==> config.mk <==
export PLATFORM = ihp-sg13g2
export DESIGN_NAME = pipeline_frame_controller
export DESIGN_NICKNAME = d
export VERILOG_FILES = /design/src/rtl/pipeline_frame_controller.sv
export SDC_FILE = /design/constraint.sdc
export NUM_CORES = 1
export LEC_CHECK = 0
export BUFFER_PORTS_ARGS = -buffer_cell sg13g2_buf_4
export CAP_MARGIN = 20
export CORE_ASPECT_RATIO = 1.75
export CORE_MARGIN = 20
export CORE_UTILIZATION = 41
export DETAILED_ROUTE_END_ITERATION = 10
export SLEW_MARGIN = 0
export SYNTH_ARGS = -nofsm -noshare
export SYNTH_HDL_FRONTEND = slang
export SYNTH_SLANG_ARGS = --single-unit
==> constraint.sdc <==
create_clock -name iCLK -period 4.3 [get_ports iCLK]
set_clock_uncertainty 0.15 [all_clocks]
set_input_delay 1.29 -clock iCLK [delete_from_list [all_inputs] [get_ports iCLK]]
set_output_delay 1.29 -clock iCLK [all_outputs]
set_load 0.005 [all_outputs]
==> src/rtl/pipeline_frame_controller.sv <==
// Frame-level capture sequencer between the edge pipeline and the SDRAM write port.
// Optional macro PIPE_CTRL_STATS_EN adds oFrameMax (per-frame interior maximum).
module pipeline_frame_controller #(
  parameter int OUT_WIDTH  = 640,
  parameter int OUT_HEIGHT = 480,
  parameter int BORDER     = 1
) (
  input  logic        iCLK,
  input  logic        iRST,
  input  logic        iFrameStart,
  input  logic        iStart,
  input  logic        iStop,
  input  logic [1:0]  iMode,
  input  logic [11:0] iThresh,
  input  logic [11:0] iDATA,
  input  logic        iDVAL,
  output logic [11:0] oDATA,
  output logic        oDVAL,
  output logic        oBusy,
  output logic        oFrameDone,
  output logic [15:0] oFrameCnt,
  output logic        oErr
`ifdef PIPE_CTRL_STATS_EN
  ,
  output logic [11:0] oFrameMax
`endif
);

  localparam int CW = (OUT_WIDTH  > 1) ? $clog2(OUT_WIDTH)  : 1;
  localparam int RW = (OUT_HEIGHT > 1) ? $clog2(OUT_HEIGHT) : 1;
  localparam logic [CW-1:0] COL_LAST = CW'(OUT_WIDTH - 1);
  localparam logic [RW-1:0] ROW_LAST = RW'(OUT_HEIGHT - 1);
  localparam logic [CW-1:0] COL_LO   = CW'(BORDER);
  localparam logic [CW-1:0] COL_HI   = CW'(OUT_WIDTH - BORDER);
  localparam logic [RW-1:0] ROW_LO   = RW'(BORDER);
  localparam logic [RW-1:0] ROW_HI   = RW'(OUT_HEIGHT - BORDER);

  typedef enum logic [1:0] {
    S_IDLE  = 2'd0,
    S_ARM   = 2'd1,
    S_RUN   = 2'd2,
    S_DRAIN = 2'd3
  } state_t;

  state_t state_q, state_d;

  logic [CW-1:0] col_q, col_d, col_s;
  logic [RW-1:0] row_q, row_d, row_s;
  logic          done_q, done_d, done_s;
  logic [1:0]    mode_q, mode_d;
  logic [11:0]   thresh_q, thresh_d;
  logic [11:0]   data_q, data_d;
  logic          dval_q, dval_d;
  logic          fdone_q, fdone_d;
  logic [15:0]   cnt_q, cnt_d;
  logic          err_q, err_d;
  logic [11:0]   max_run_q, max_run_d, max_run_s;
  logic [11:0]   max_q, max_d;

  logic          capturing_s, last_s, emit_s, short_s, border_s;
  logic [11:0]   mode_val_s, pix_s;

  // State register
  always_ff @(posedge iCLK or posedge iRST) begin
    if (iRST) begin
      state_q <= S_IDLE;
    end else begin
      state_q <= state_d;
    end
  end

  // Next-state logic; iStop takes priority over iStart
  always_comb begin
    state_d = state_q;
    case (state_q)
      S_IDLE: begin
        if (iStart && !iStop) state_d = S_ARM;
        else                  state_d = S_IDLE;
      end
      S_ARM: begin
        if (iStop)            state_d = S_IDLE;
        else if (iFrameStart) state_d = S_RUN;
        else                  state_d = S_ARM;
      end
      S_RUN: begin
        if (iStop) state_d = S_DRAIN;
        else       state_d = S_RUN;
      end
      S_DRAIN: begin
        if (done_q || short_s || (emit_s && last_s)) state_d = S_IDLE;
        else                                         state_d = S_DRAIN;
      end
      default: state_d = S_IDLE;
    endcase
  end

  // Output decode from state
  always_comb begin
    case (state_q)
      S_ARM, S_RUN, S_DRAIN: oBusy = 1'b1;
      default:               oBusy = 1'b0;
    endcase
  end

  // Datapath: a frame-start pulse restarts the frame before any coincident pixel is used
  always_comb begin
    col_s       = iFrameStart ? '0 : col_q;
    row_s       = iFrameStart ? '0 : row_q;
    done_s      = iFrameStart ? 1'b0 : done_q;
    mode_d      = iFrameStart ? iMode : mode_q;
    thresh_d    = iFrameStart ? iThresh : thresh_q;
    max_run_s   = iFrameStart ? 12'd0 : max_run_q;
    capturing_s = (state_q == S_RUN) || (state_q == S_DRAIN);
    last_s      = (col_s == COL_LAST) && (row_s == ROW_LAST);
    emit_s      = capturing_s && iDVAL && !done_s;
    short_s     = iFrameStart && capturing_s && !done_q &&
                  ((col_q != '0) || (row_q != '0));
    border_s    = (col_s < COL_LO) || (col_s >= COL_HI) ||
                  (row_s < ROW_LO) || (row_s >= ROW_HI);

    case (mode_d)
      2'd0:    mode_val_s = iDATA;
      2'd1:    mode_val_s = (iDATA >= thresh_d) ? 12'hFFF : 12'h000;
      2'd2:    mode_val_s = 12'hFFF - iDATA;
      default: mode_val_s = 12'h000;
    endcase
    pix_s = border_s ? 12'h000 : mode_val_s;

    col_d  = col_s;
    row_d  = row_s;
    done_d = done_s;
    if (emit_s) begin
      if (last_s) begin
        done_d = 1'b1;
      end else if (col_s == COL_LAST) begin
        col_d = '0;
        row_d = row_s + RW'(1);
      end else begin
        col_d = col_s + CW'(1);
      end
    end else begin
      done_d = done_s;
    end

    dval_d  = emit_s;
    data_d  = emit_s ? pix_s : data_q;
    fdone_d = emit_s && last_s;
    cnt_d   = fdone_d ? (cnt_q + 16'd1) : cnt_q;
    // Pixels past the last one of a captured frame are dropped and flagged
    err_d   = err_q || short_s || (capturing_s && iDVAL && done_s);

    if (emit_s && !border_s && (mode_val_s > max_run_s)) max_run_d = mode_val_s;
    else                                                 max_run_d = max_run_s;
    max_d = fdone_d ? max_run_d : max_q;
  end

  // Counters, active frame settings and registered outputs
  always_ff @(posedge iCLK or posedge iRST) begin
    if (iRST) begin
      col_q     <= '0;
      row_q     <= '0;
      done_q    <= 1'b0;
      mode_q    <= 2'd0;
      thresh_q  <= 12'd0;
      data_q    <= 12'd0;
      dval_q    <= 1'b0;
      fdone_q   <= 1'b0;
      cnt_q     <= 16'd0;
      err_q     <= 1'b0;
      max_run_q <= 12'd0;
      max_q     <= 12'd0;
    end else begin
      col_q     <= col_d;
      row_q     <= row_d;
      done_q    <= done_d;
      mode_q    <= mode_d;
      thresh_q  <= thresh_d;
      data_q    <= data_d;
      dval_q    <= dval_d;
      fdone_q   <= fdone_d;
      cnt_q     <= cnt_d;
      err_q     <= err_d;
      max_run_q <= max_run_d;
      max_q     <= max_d;
    end
  end

  assign oDATA      = data_q;
  assign oDVAL      = dval_q;
  assign oFrameDone = fdone_q;
  assign oFrameCnt  = cnt_q;
  assign oErr       = err_q;

`ifdef PIPE_CTRL_STATS_EN
  assign oFrameMax = max_q;
`else
  logic unused_max_s;
  assign unused_max_s = ^max_q;
`endif

endmodule
### Word-level counts from Yosys, hierarchy flattened

Index checks and enable logic that the tools add are counted.

| word-level totals | value |
|---|---|
| register bits | 67 |
| input port bits | 32 |
| word-level logic and storage cells | 76 |

| operators by class | value |
|---|---|
| magnitude comparators | 5 |
| muxes and demuxes | 23 |
| equality and inequality tests | 7 |
| reduce and logical (&&, ||, !) cells | 26 |
| $add $sub $neg | 4 |

Operator list:

| cell | number |
|---|---|
| 2-to-1 mux 10 bit | 4 |
| 2-to-1 mux 12 bit | 3 |
| 2-to-1 mux 9 bit | 4 |
| one-hot mux 12 bit (3 select lines) | 1 |
| adder 16 x 1 -> 16 bit, second input constant | 1 |
| >= comparator 12 bit | 1 |
| subtractor 12 bit, first input constant | 1 |
| adder 10 x 1 -> 10 bit, second input constant | 1 |
| == test 10 bit, second input constant | 1 |
| >= comparator 10 bit, second input constant | 1 |
| less-than comparator 10 x 1 -> 1 bit, second input constant | 1 |
| nonzero test 10 bit | 1 |
| adder 9 x 1 -> 9 bit, second input constant | 1 |
| == test 9 bit, second input constant | 1 |
| >= comparator 9 bit, second input constant | 1 |
| logical AND 1 bit | 9 |
| logical OR 1 bit | 9 |
| less-than comparator 9 x 1 -> 1 bit, second input constant | 1 |
| nonzero test 9 bit | 1 |
| 2-to-1 mux 2 bit | 4 |
| one-hot mux 2 bit (4 select lines) | 1 |
| == test 2 bit, second input constant | 3 |
| 2-to-1 mux 1 bit | 6 |
| == test 2 x 1 -> 1 bit, second input constant | 2 |
| 3 further kinds | 6 |

### Logic depth before layout (Yosys ltp)

Gate-level depths: netlist of the first run.

| logic depth | value |
|---|---|
| depth after elaboration | 9 |
| depth in mapped cells | 10 |
| mapped depth without buffers | 7 |

### Least setup slack after synthesis of the first run

Ideal clock, no wire load.

| path | value |
|---|---|
| path kind | input -> register |
| from | input iFrameStart |
| to | register cnt_q[15], in the netlist oFrameCnt[15] |
| data required time | 4.028 ns |
| data arrival time | 2.540 ns |
| stages | 10 |
| setup slack | 1.488 ns |
| setup time | 0.122 ns |
| path buffers | 3 |
| cell sequence | buf_8 nor2b_1 and3_1 buf_4 and3_1 buf_2 nand4_1 nor4_2 nand4_1 xnor2_1 |

| between the ends | value |
|---|---|
| cells in the longest elaborated chain, start to end | 4 |

Ends and longest elaborated chain:

| element | RTL line | RTL |
|---|---|---|
| start: declaration | 10 | `input logic iFrameStart,` |
| 2-to-1 mux 10 bit, or another cell as far along | 107 | `col_s = iFrameStart ? '0 : col_q;` |
| == test 10 bit, or another cell as far along | 114 | `last_s = (col_s == COL_LAST) && (row_s == ROW_LAST);` |
| logical AND 1 bit (on tied branches) | 114, 115 |  |
| logical AND 1 bit * | 147 | `fdone_d = emit_s && last_s;` |
| end signal: assignment | 181 | `cnt_q <= cnt_d;` |
| end: declaration | 55 | `logic [15:0] cnt_q, cnt_d;` |

Mark *: on every way between the ends. The rest lies on a longest branch, timed or not.
A chain may end at the register's enable or synchronous reset.

### Worst setup path in the final report of the first run

| path | value |
|---|---|
| from | input iFrameStart |
| to | register cnt_q[9], in the netlist oFrameCnt[9] |

The elaborated chain is that of the path after synthesis.

==> results of run 1 <==
[per-layer routing]
layer   up-vias  GRT usage, %  routed length (um)
Metal1     1439             -                   -
Metal5        -             0                   2
Metal3      102          8.99                4760
Metal4        2         0.466                 848
Metal2     1219          18.2                6670
[registers in the layout, summed over array words and instances, names as in the netlist]
signal and flops:
oErr 1, row_q 9, state_q 2, col_q 10
mode_q 2, oDVAL 1, thresh_q 12, oFrameCnt 16
oFrameDone 1, oDATA 12, done_q 1
[worst reg2reg max path, stage delays in order (launching register included)]
cell and delay (ns):
dfrbpq_1 0.23, nand4_1 0.29, nor4_2 0.19, nand4_1 0.41, nor3_2 0.23, nand4_1 0.34, nor2_1 0.14, xor2_1 0.12
[final timing paths]
kind / start / endpoint / slack, ns
worst max-delay path: iFrameStart / oFrameCnt[9] / 1.25
worst min-delay path: oFrameCnt[15] / oFrameCnt[15] / 0.13
worst max register to register: row_q[1] / oFrameCnt[9] / 2.07
worst min register to register: oFrameCnt[15] / oFrameCnt[15] / 0.13
max in group asynchronous: iRST / row_q[4] / 2.06
min in group asynchronous: iRST / thresh_q[0] / 1.16
[power groups by stage]
stage | registers, mW | clock network (mW) | logic (mW)
2_1_floorplan | 0.897 | 0 | 0.0885
3_3_place_gp | 0.902 | 0 | 0.136
3_5_place_dp | 0.902 | 0 | 0.138
4_1_cts | 0.895 | 0.802 | 0.139
5_1_grt | 0.897 | 0.827 | 0.153
6_report | 0.894 | 0.791 | 0.137
[through the flow]
step           utilization, %  std cells  setup slack, ns  power, mW
2_1_floorplan               -        346             1.48      0.985
3_3_place_gp             48.4        417             1.02       1.04
3_5_place_dp             48.4        417            0.942       1.04
4_1_cts                  54.0        447             1.26       1.84
5_1_grt                  54.0        447             1.07       1.88
6_report                 54.0        447             1.25       1.82
[layout by cell type, fill, tap and decap left out, types with 16 or more instances in the layout]
master,netlist,layout
dfrbpq_1,67,67
buf_4,4,63
nand2_1,39,39
inv_1,22,35
xnor2_1,23,23
buf_1,8,22
nor2_1,21,21
xor2_1,19,19
o21ai_1,19,19
buf_16,0,16
[cells by family after synthesis]
kind of cell	share of synthesized area, %
muxes	4.39
DFF	53.0
xor gates and xnor gates	9.84
and+or+nand+nor	20.0
AOI/OAI and AO/OA	8.48
buffers and inverters	4.33
[area by class of cell]
cell class	instances	area share, %
clock buffers	17	9.43
clock inverters	13	0.891
inverters	22	1.51
multi-input cells	243	33.3
flip-flops and latches	67	41.3
repair buffers	85	13.5
==> metrics.md, run 1 <==
| Metric | Value |
|---|---|
| Status | complete, but fails checks |
| Failing checks | max-fanout violations |
| Area of the multi-input gates | 2650 um^2 |
| Clk sinks | 67 |
| Die Footprint | 26900 um^2 |
| Net count after synthesis | 378 |
| Worst path max stage delay | 0.41 ns |
| Synth top cells by count | dfrbpq_1, nand2_1, xnor2_1, inv_1, nor2_1 |
| Clock latency on the worst-skew pair | 0.29 ns |
| Hold Crit Class | flop to flop |
| Comb power frac | 7.5% |
| Hold slack | 0.130 ns |
| Worst-path cell chain | buf_4, buf_1, nor2b_1, and3_1, nand4_1, nor3_2, nand4_1, nor2_1, xor2_1 |
| Net count reported at finish | 468 |
| Area grow syn2layout | 28.2% |
| Crit Path Max Fanout | 8 |
| Startpoint Class | input port |
| Chip width | 133 um |
| Clock Tree Buf Depth | 2 |
| Number of global-route vias before repair | 2799 |
| DIE HEIGHT | 203 um |
| Critical Path End Type | flop |
| #FFs+latches synth | 67 |
| CP Depth | 9 |
| Grt ovf | 0 |
| Power per Cell Area | 229 nW/um^2 |
| Placer congestion estimate | 0.528 |
| Max-fanout violation count | 1 |
| Rows | 42 |
| Buf+Inv Stages, Crit Path | 2 |
| Cells after Synth | 346 |
| Worst Reg-to-Reg Cells | 7 |
| Seq/Total Area, Yosys | 53.0% |
| Worst path required time | 4.32 ns |
| Clock slew at reported path FFs | 0.03 ns |
| Filler Cell Count | 826 |
| Post-layout min period | 3.05 ns |
| FF+latch area | 3280 um^2 |
| Cell area after placement | 7120 um^2 |
| Layout cell share with drive strength beyond 1 | 19.2% |
| First-pass iteration count of the detailed router | 4 |
| Max Cap Viol | 0 |
| Final ANT Viol Nets | 0 |
| Detail Placement HPWL | 9.78 mm |
| Netlist cell types | 31 |
| CTS tree | built |
| Slew @ Worst Pin | 0.438 ns |
| Htree depth | 4 |
| Cell area after synthesis | 6200 um^2 |
| Final setup vio count | 0 |
| Core region area | 14700 um^2 |
| Final hold vios | 0 |
| Post-CTS sizing | 0 |
| Unrepaired setup endpoints after global routing | false |
| Fmax | 0.327 GHz |
| Int Power | 1.51 mW |
| DR vias | 2762 |
| Most common cell on crit path | nand4_1 |
| Vias per cell | 6.18 |
| Initial DRC count | 114 |
| Initial antenna violation count | 0 |
| Initial Utilization | 42.1% |
| Most numerous cell in the Yosys netlist | dfrbpq_1 |
| Tcrit/Tclk final | 71.0% |
| Crit path max-delay family | simple AND/OR/NAND/NOR gates |
| Switching Share | 17.2% |
| Port bufs | 63 |
| Final slew viol count | 0 |
| Slew headroom | 82.5% |
| GRT Overall Usage | 6.63% |
| Root Buffer | buf_8 |
| Area contributors post-synth | dfrbpq_1, xnor2_1, nand2_1 |
| Post-Route WL | 12.3 mm |
| CTS Hold Bufs | 0 |
| Psw | 313 uW |
| Number of diodes | 0 |
| Critical path data arrival time | 3.07 ns |
| Hold depth | 1 |
| Setup Crit Path Kind | input port to flop |
| Largest net degree at the start of global routing | 17 |
| Top-area cell type share of the netlist area | 53.0% |
| Wire per inst | 27.5 um |
| Top cell type by total area after synthesis | dfrbpq_1 |
| Static Leakage | 477 nW |
| Reg power frac | 49.1% |
| Post-route DRC | 0 |
| Main synth FF type | dfrbpq_1 |
| Final Cell Area | 7940 um^2 |
| CP max-delay cell | nand4_1 |
| Wire length of the first global-routing pass | 19.3 mm |
| Syn avg cell area | 17.9 um^2 |
| Setup Total Neg Slack | 0 ns |
| Post-CTS Setup Inserts | 0 |
| Peak VDD IR | 2.56 mV |
| TAP cells | 0 |
| Clock share of power | 43.4% |
| CTS buffer count | 17 |
| Synthesis Warnings | 1 |
| Io pins | 64 |
Power figures use the tool's default switching activity.
==> inputs of run 2 (changes only) <==
ABC_AREA = 1   (was not set)
clock period = 2.95 ns   (was 4.3 ns; I/O delays follow)
==> run 2 against run 1 <==
The run still ends with max-fanout violations unresolved. Sequential share of layout area shrank 1.6 points. Die area grew 2.5%. Largest cell class unchanged. Register-to-register slack lost 0.89 ns. First-iteration DRC count grew 4.4%. Combinational power grew 50%. Via count grew 15%. Clock power grew 45%. Final cell count grew 24%. Total power grew 45%.
==> metrics.md, run 2 <==
| Metric | Value |
|---|---|
| Setup Crit Path Kind | input port to flop |
| Grt Metal3 use | 9.56% |
| Buf+Inv Stages, Crit Path | 4 |
| Post-Route WL | 13.4 mm |
| Most frequent cells in the layout | nand2_1, inv_1, dfrbpq_1 |
| Initial Utilization | 41.9% |
| Crit Path Max Fanout | 8 |
| Psw | 464 uW |
| Post-CTS sizing | 0 |
| Critical path data arrival time | 2.38 ns |
| Cell area after placement | 7450 um^2 |
| Tcrit/Tclk final | 79.9% |
| Port bufs | 63 |
| Grt ovf | 0 |
| Main combinational cell family by area after synthesis | simple AND/OR/NAND/NOR gates |
| Final ANT Viol Nets | 0 |
| Most numerous cell in the Yosys netlist | nand2_1 |
| Pre-CTS setup slack | 0.306 ns |
| Max Cap Viol | 0 |
| Main synth FF type | dfrbpq_1 |
| Core region area | 15300 um^2 |
| Htree depth | 4 |
| Worst path max stage delay | 0.21 ns |
| Top-area cell type share of the netlist area | 51.2% |
| Pwr Total | 2.65 mW |
| Critical Path End Type | flop |
| Number of global-route vias before repair | 3111 |
| GRT Overall Usage | 7.08% |
| Final Cell Area | 8270 um^2 |
| XOR/XNOR share of the synthesized area | 4.31% |
| First-pass iteration count of the detailed router | 4 |
| Chip width | 134 um |
| Post-route worst setup slack | 0.592 ns |
| Cell area after synthesis | 6400 um^2 |
| Global routing's busiest layer | Metal2 |
| Comb power frac | 7.7% |
| Clk sinks | 67 |
| DR vias | 3171 |
| Seq/Total Area, Yosys | 51.2% |
| TAP cells | 0 |
| Final cell utilization of the core | 54.1% |
| Metal2 Track Usage GR | 20.0% |
| DIE HEIGHT | 205 um |
| Slew headroom | 89.2% |
| R2R Setup Slk | 1.18 ns |
| Post-layout min period | 2.36 ns |
| Largest net degree at the start of global routing | 17 |
| Post-route DRC | 0 |
| #FFs+latches synth | 67 |
| Hold slack | 0.130 ns |
| Worst-path cell chain | buf_4, buf_1, buf_1, mux2_1, xnor2_1, nor4_1, nand2_1, nand2_1, nand2_1, nand2_1, nand2_1, buf_1, nand2_1, nand2_1, nand2_1 |
| Layout cell share with drive strength beyond 1 | 17.1% |
| Slew @ Worst Pin | 0.270 ns |
| Area contributors post-synth | dfrbpq_1, nand2_1, nor2_1 |
| Peak VDD IR | 3.74 mV |
| Final hold vios | 0 |
| Net count after synthesis | 474 |
| CTS Hold Bufs | 0 |
| Root Buffer | buf_8 |
| Setup Total Neg Slack | 0 ns |
| Compound-Gate Fraction of Synth Area | 7.64% |
| Clock latency on the worst-skew pair | 0.30 ns |
| Rows | 43 |
| Wire length of the first global-routing pass | 20.9 mm |
| Post-CTS Setup Inserts | 0 |
| Int Power | 2.19 mW |
| Filler Cell Count | 871 |
| CTS buffer count | 17 |
| Top cell type by total area after synthesis | dfrbpq_1 |
| Max-fanout violation count | 1 |
| Synthesis Warnings | 1 |
| Area grow syn2layout | 29.1% |
| Post-Layout Cell Count | 555 |
| Wire per inst | 24.2 um |
| Die Footprint | 27600 um^2 |
| Multiplexer area fraction after synthesis | 0.850% |
| Most common cell on crit path | nand2_1 |
| Max reg flops | 16 |
| Io pins | 64 |
| Number of diodes | 0 |
| Startpoint Class | input port |
| Clock slew at reported path FFs | 0.03 ns |
| Crit path max-delay family | simple AND/OR/NAND/NOR gates |
| Worst path required time | 2.97 ns |
| Switching Share | 17.5% |
| Placed Cells | 525 |
| Fmax | 0.424 GHz |
| Static Leakage | 493 nW |
| Net count reported at finish | 576 |
| CP max-delay cell | mux2_1 |
| Cells after Synth | 442 |
| CTS tree | built |
| Clock share of power | 43.5% |
| Clock Tree Buf Depth | 2 |
| Reg power frac | 48.8% |
| Status | complete, but fails checks |
| Placer congestion estimate | 0.536 |
| Initial antenna violation count | 0 |
| Netlist cell types | 31 |
| Syn avg cell area | 14.5 um^2 |
| Final slew viol count | 0 |
| Unrepaired setup endpoints after global routing | false |
| Post-synthesis simple-gate area fraction | 29.1% |
| Hold Crit Class | flop to flop |
| Synth top cells by count | nand2_1, dfrbpq_1, inv_1, nor2_1, o21ai_1 |
| Detail Placement HPWL | 11.0 mm |
| Final setup vio count | 0 |
| Routing usage on Metal4 | 0% |
| Power per Cell Area | 321 nW/um^2 |
| Vias per cell | 5.71 |
| Commonest non-fill, non-tap cell in the layout | nand2_1 |
| Initial DRC count | 119 |
| Failing checks | max-fanout violations |
==> run 2: cell types whose count changed after synthesis, moves of 12 or more <==
| cell | delta |
|---|---|
| a21oi_1 | +12 |
| inv_1 | +35 |
| mux2_1 | -12 |
| nand2_1 | +82 |
| nor2_1 | +26 |
| xor2_1 | -13 |
==> run 2: routing by layer <==
metal | vias to the layer above | wire [um] | part of all wire (%)
Metal4 | 0 | 621 | 4.6
Metal2 | 1400 | 7790 | 58
Metal5 | - | 0 | 0
Metal3 | 98 | 5010 | 37
Metal1 | 1673 | - | -
==> run 2: logic make-up after synthesis <==
family                 count (synthesis)
buffers and inverters                 72
flip-flops                            67
AO/OA/AOI/OAI                         52
XOR/XNOR                              19
multiplexers                           3
AND/OR/NAND/NOR                      229
==> run 2: power by group through the flow <==
stage	sequential, mW	clock [mW]	combinational, mW
global placement	1.30	0	0.203
detailed placement	1.30	0	0.205
global route	1.30	1.21	0.229
CTS	1.29	1.17	0.206
finish	1.29	1.15	0.205
floorplan	1.30	0	0.119
==> run 2: layout make-up <==
| class | count | area, um^2 | share of cell area (%) |
|---|---|---|---|
| multi-input combinational | 303 | 2680 | 32.4 |
| sequential | 67 | 3280 | 39.7 |
| clock inverter | 13 | 70.8 | 0.856 |
| clock buffer | 17 | 749 | 9.06 |
| inverter | 61 | 343 | 4.15 |
| timing repair buffer | 94 | 1140 | 13.8 |
==> run 2: worst paths after layout <==
check | startpoint | cells after the start | end
max reg2reg | row_q[1] | 13 | oFrameCnt[15]
max in group asynchronous | iRST | 4 | oDATA[6]
min reg2reg | oFrameCnt[15] | 1 | oFrameCnt[15]
min | oFrameCnt[15] | 1 | oFrameCnt[15]
max | iFrameStart | 15 | oDATA[6]
min in group asynchronous | iRST | 2 | oFrameCnt[4]
==> inputs of run 3 (changes only) <==
ABC_AREA = 0   (was 1)
clock period = 2.1 ns   (was 2.95 ns; I/O delays follow)
==> run 3 against run 2 <==
Global-route usage is 0.40 points lower. Clock power is 41% higher. Clock-buffer cell count stayed put. The flow still finishes with violations (max-fanout violations). Non-clock buffer count is 12 higher. Final cell count is 16% lower. Hold slack better by 0.0073 ns. Design area is 1.3% lower. Utilization is 1.4 points higher. Critical endpoint is now oDATA[5]. Flip-flop and latch count stayed put.
==> metrics.md, run 3 (synthesis gave the netlist of run 1 again) <==
| Metric | Value |
|---|---|
| Worst Reg-to-Reg Cells | 8 |
| Post-Route WL | 12.4 mm |
| DR vias | 2833 |
| Psw | 637 uW |
| Setup Crit Path Kind | input port to flop |
| RR Endpoint | oFrameCnt[8] |
| Most common cell on crit path | buf_4 |
| Clock Tree Buf Depth | 2 |
| Hold EP | oFrameCnt[15] |
| Hold depth | 1 |
| Startpoint Class | input port |
| Worst-path cell chain | buf_4, buf_2, mux2_1, nor2b_1, a21oi_1, nand3b_1, nor4_1, a22oi_1, buf_4, nand2_1 |
| Crit path max-delay family | simple AND/OR/NAND/NOR gates |
| Initial DRC count | 184 |
| Post-CTS Setup Inserts | 0 |
| Layout cell share with drive strength beyond 1 | 20.7% |
| Clk sinks | 67 |
| Clock slew at reported path FFs | 0.03 ns |
| Failing checks | max-fanout violations |
| Max reg flops | 16 |
| Number of global-route vias before repair | 2945 |
| Post-CTS sizing | 0 |
| Pwr Total | 3.73 mW |
| Clock latency on the worst-skew pair | 0.29 ns |
| Clock share of power | 43.3% |
| Final ANT Viol Nets | 0 |
| GRT Overall Usage | 6.68% |
| Reg power frac | 49.0% |
| Critical path data arrival time | 1.90 ns |
| Vias per cell | 6.05 |
| Tcrit/Tclk final | 89.4% |
| Wire length of the first global-routing pass | 19.5 mm |
| Reg-to-reg startpoint | row_q[1] |
| Buf+Inv Stages, Crit Path | 3 |
| First-pass iteration count of the detailed router | 4 |
| Largest net degree at the start of global routing | 17 |
| Max Cap Viol | 0 |
| DIE HEIGHT | 203 um |
| Number of diodes | 0 |
| Post-layout min period | 1.88 ns |
| Die Footprint | 26900 um^2 |
| Final setup vio count | 0 |
| Wire per inst | 26.5 um |
| Detail Placement HPWL | 10.0 mm |
| Hold Crit Class | flop to flop |
| Static Leakage | 467 nW |
| Placer congestion estimate | 0.542 |
| Io pins | 64 |
| Hold slack | 0.138 ns |
| Post-route DRC | 0 |
| R2R Setup Slk | 0.34 ns |
| Crit Path Max Fanout | 8 |
| Slew @ Worst Pin | 0.272 ns |
| Unrepaired setup endpoints after global routing | false |
| Final hold vios | 0 |
| Slew headroom | 89.1% |
| Core region area | 14700 um^2 |
| CTS tree | built |
| Worst path max stage delay | 0.21 ns |
| CTS Hold Bufs | 0 |
| Commonest non-fill, non-tap cell in the layout | buf_4 |
| Most frequent cells in the layout | buf_4, dfrbpq_1, nand2_1 |
| Net count reported at finish | 489 |
| Critical hold path startpoint | oFrameCnt[15] |
| Critical Path End Type | flop |
| Comb power frac | 7.7% |
| Grt ovf | 0 |
| Peak VDD IR | 7.32 mV |
| Htree depth | 4 |
| Power per Cell Area | 458 nW/um^2 |
| Rows | 42 |
| Area grow syn2layout | 31.6% |
| CTS buffer count | 17 |
| Root Buffer | buf_8 |
| Switching Share | 17.0% |
| Initial antenna violation count | 0 |
| Int Power | 3.10 mW |
| CP max-delay cell | mux2_1 |
| Worst path required time | 2.12 ns |
| Max-fanout violation count | 1 |
| Status | complete, but fails checks |
| TAP cells | 0 |
| Fmax | 0.533 GHz |
| Final cell utilization of the core | 55.5% |
| Initial Utilization | 42.1% |
| Final slew viol count | 0 |
| Port bufs | 63 |
| Chip width | 133 um |
[run 3: changes by cell type in the layout (fill, tap and decap cells not counted), moves of 6 or more]
cell     delta
a21oi_1    -12
a21o_1      +6
inv_1      -36
nor2_1     -26
nand2_1    -82
xnor2_1    +10
xor2_1     +13
nand4_1     +8
a22oi_1     +7
mux2_1     +12
[run 3: layout make-up]
| type | count | area (um^2) |
|---|---|---|
| fill | 816 | 6550 |
| timing repair buffer | 106 | 1290 |
| clock buffer | 17 | 749 |
| multi-input combinational | 243 | 2650 |
| clock inverter | 13 | 70.8 |
| inverter | 22 | 122 |
| sequential | 67 | 3280 |
[run 3: per-layer routing]
metal   vias up  global-route usage [%]  routed length (um)
Metal1     1480                       -                   -
Metal2     1294                    18.3                7240
Metal3       59                    8.83                4710
Metal4        0                   0.880                 428
Metal5        -                       0                   0
[run 3: power groups by stage]
stage | Combinational (mW) | Sequential (mW) | Clock (mW)
CTS | 0.289 | 1.83 | 1.64
floorplan | 0.181 | 1.83 | 0
detailed placement | 0.287 | 1.85 | 0
global route | 0.316 | 1.84 | 1.69
global placement | 0.280 | 1.85 | 0
finish | 0.287 | 1.83 | 1.62
[run 3: through the flow]
stage | instance area, um^2 | instances | setup WS, ns | TNS [ns]
floorplan | 6200 | 346 | 0.00242 | 0
global placement | 7340 | 438 | -0.00191 | -0.00335
detailed placement | 7340 | 438 | -0.0657 | -0.654
CTS | 8160 | 468 | 0.247 | 0
global route | 8160 | 468 | 0.122 | 0
finish | 8160 | 468 | 0.222 | 0
[run 3: how the worst max path moves through the flow]
stage | slack [ns] | end | cells past startpoint | startpoint
3_3_place_gp | -0.002 | oDATA[3] | 11 | iFrameStart
3_5_place_dp | -0.07 | oDATA[5] | 11 | iFrameStart
6_report | 0.22 | oDATA[5] | 10 | iFrameStart
5_1_grt | 0.12 | oFrameCnt[12] | 10 | iFrameStart
4_1_cts | 0.25 | oDATA[5] | 10 | iFrameStart
2_1_floorplan | 0.002 | oFrameCnt[8] | 10 | iFrameStart
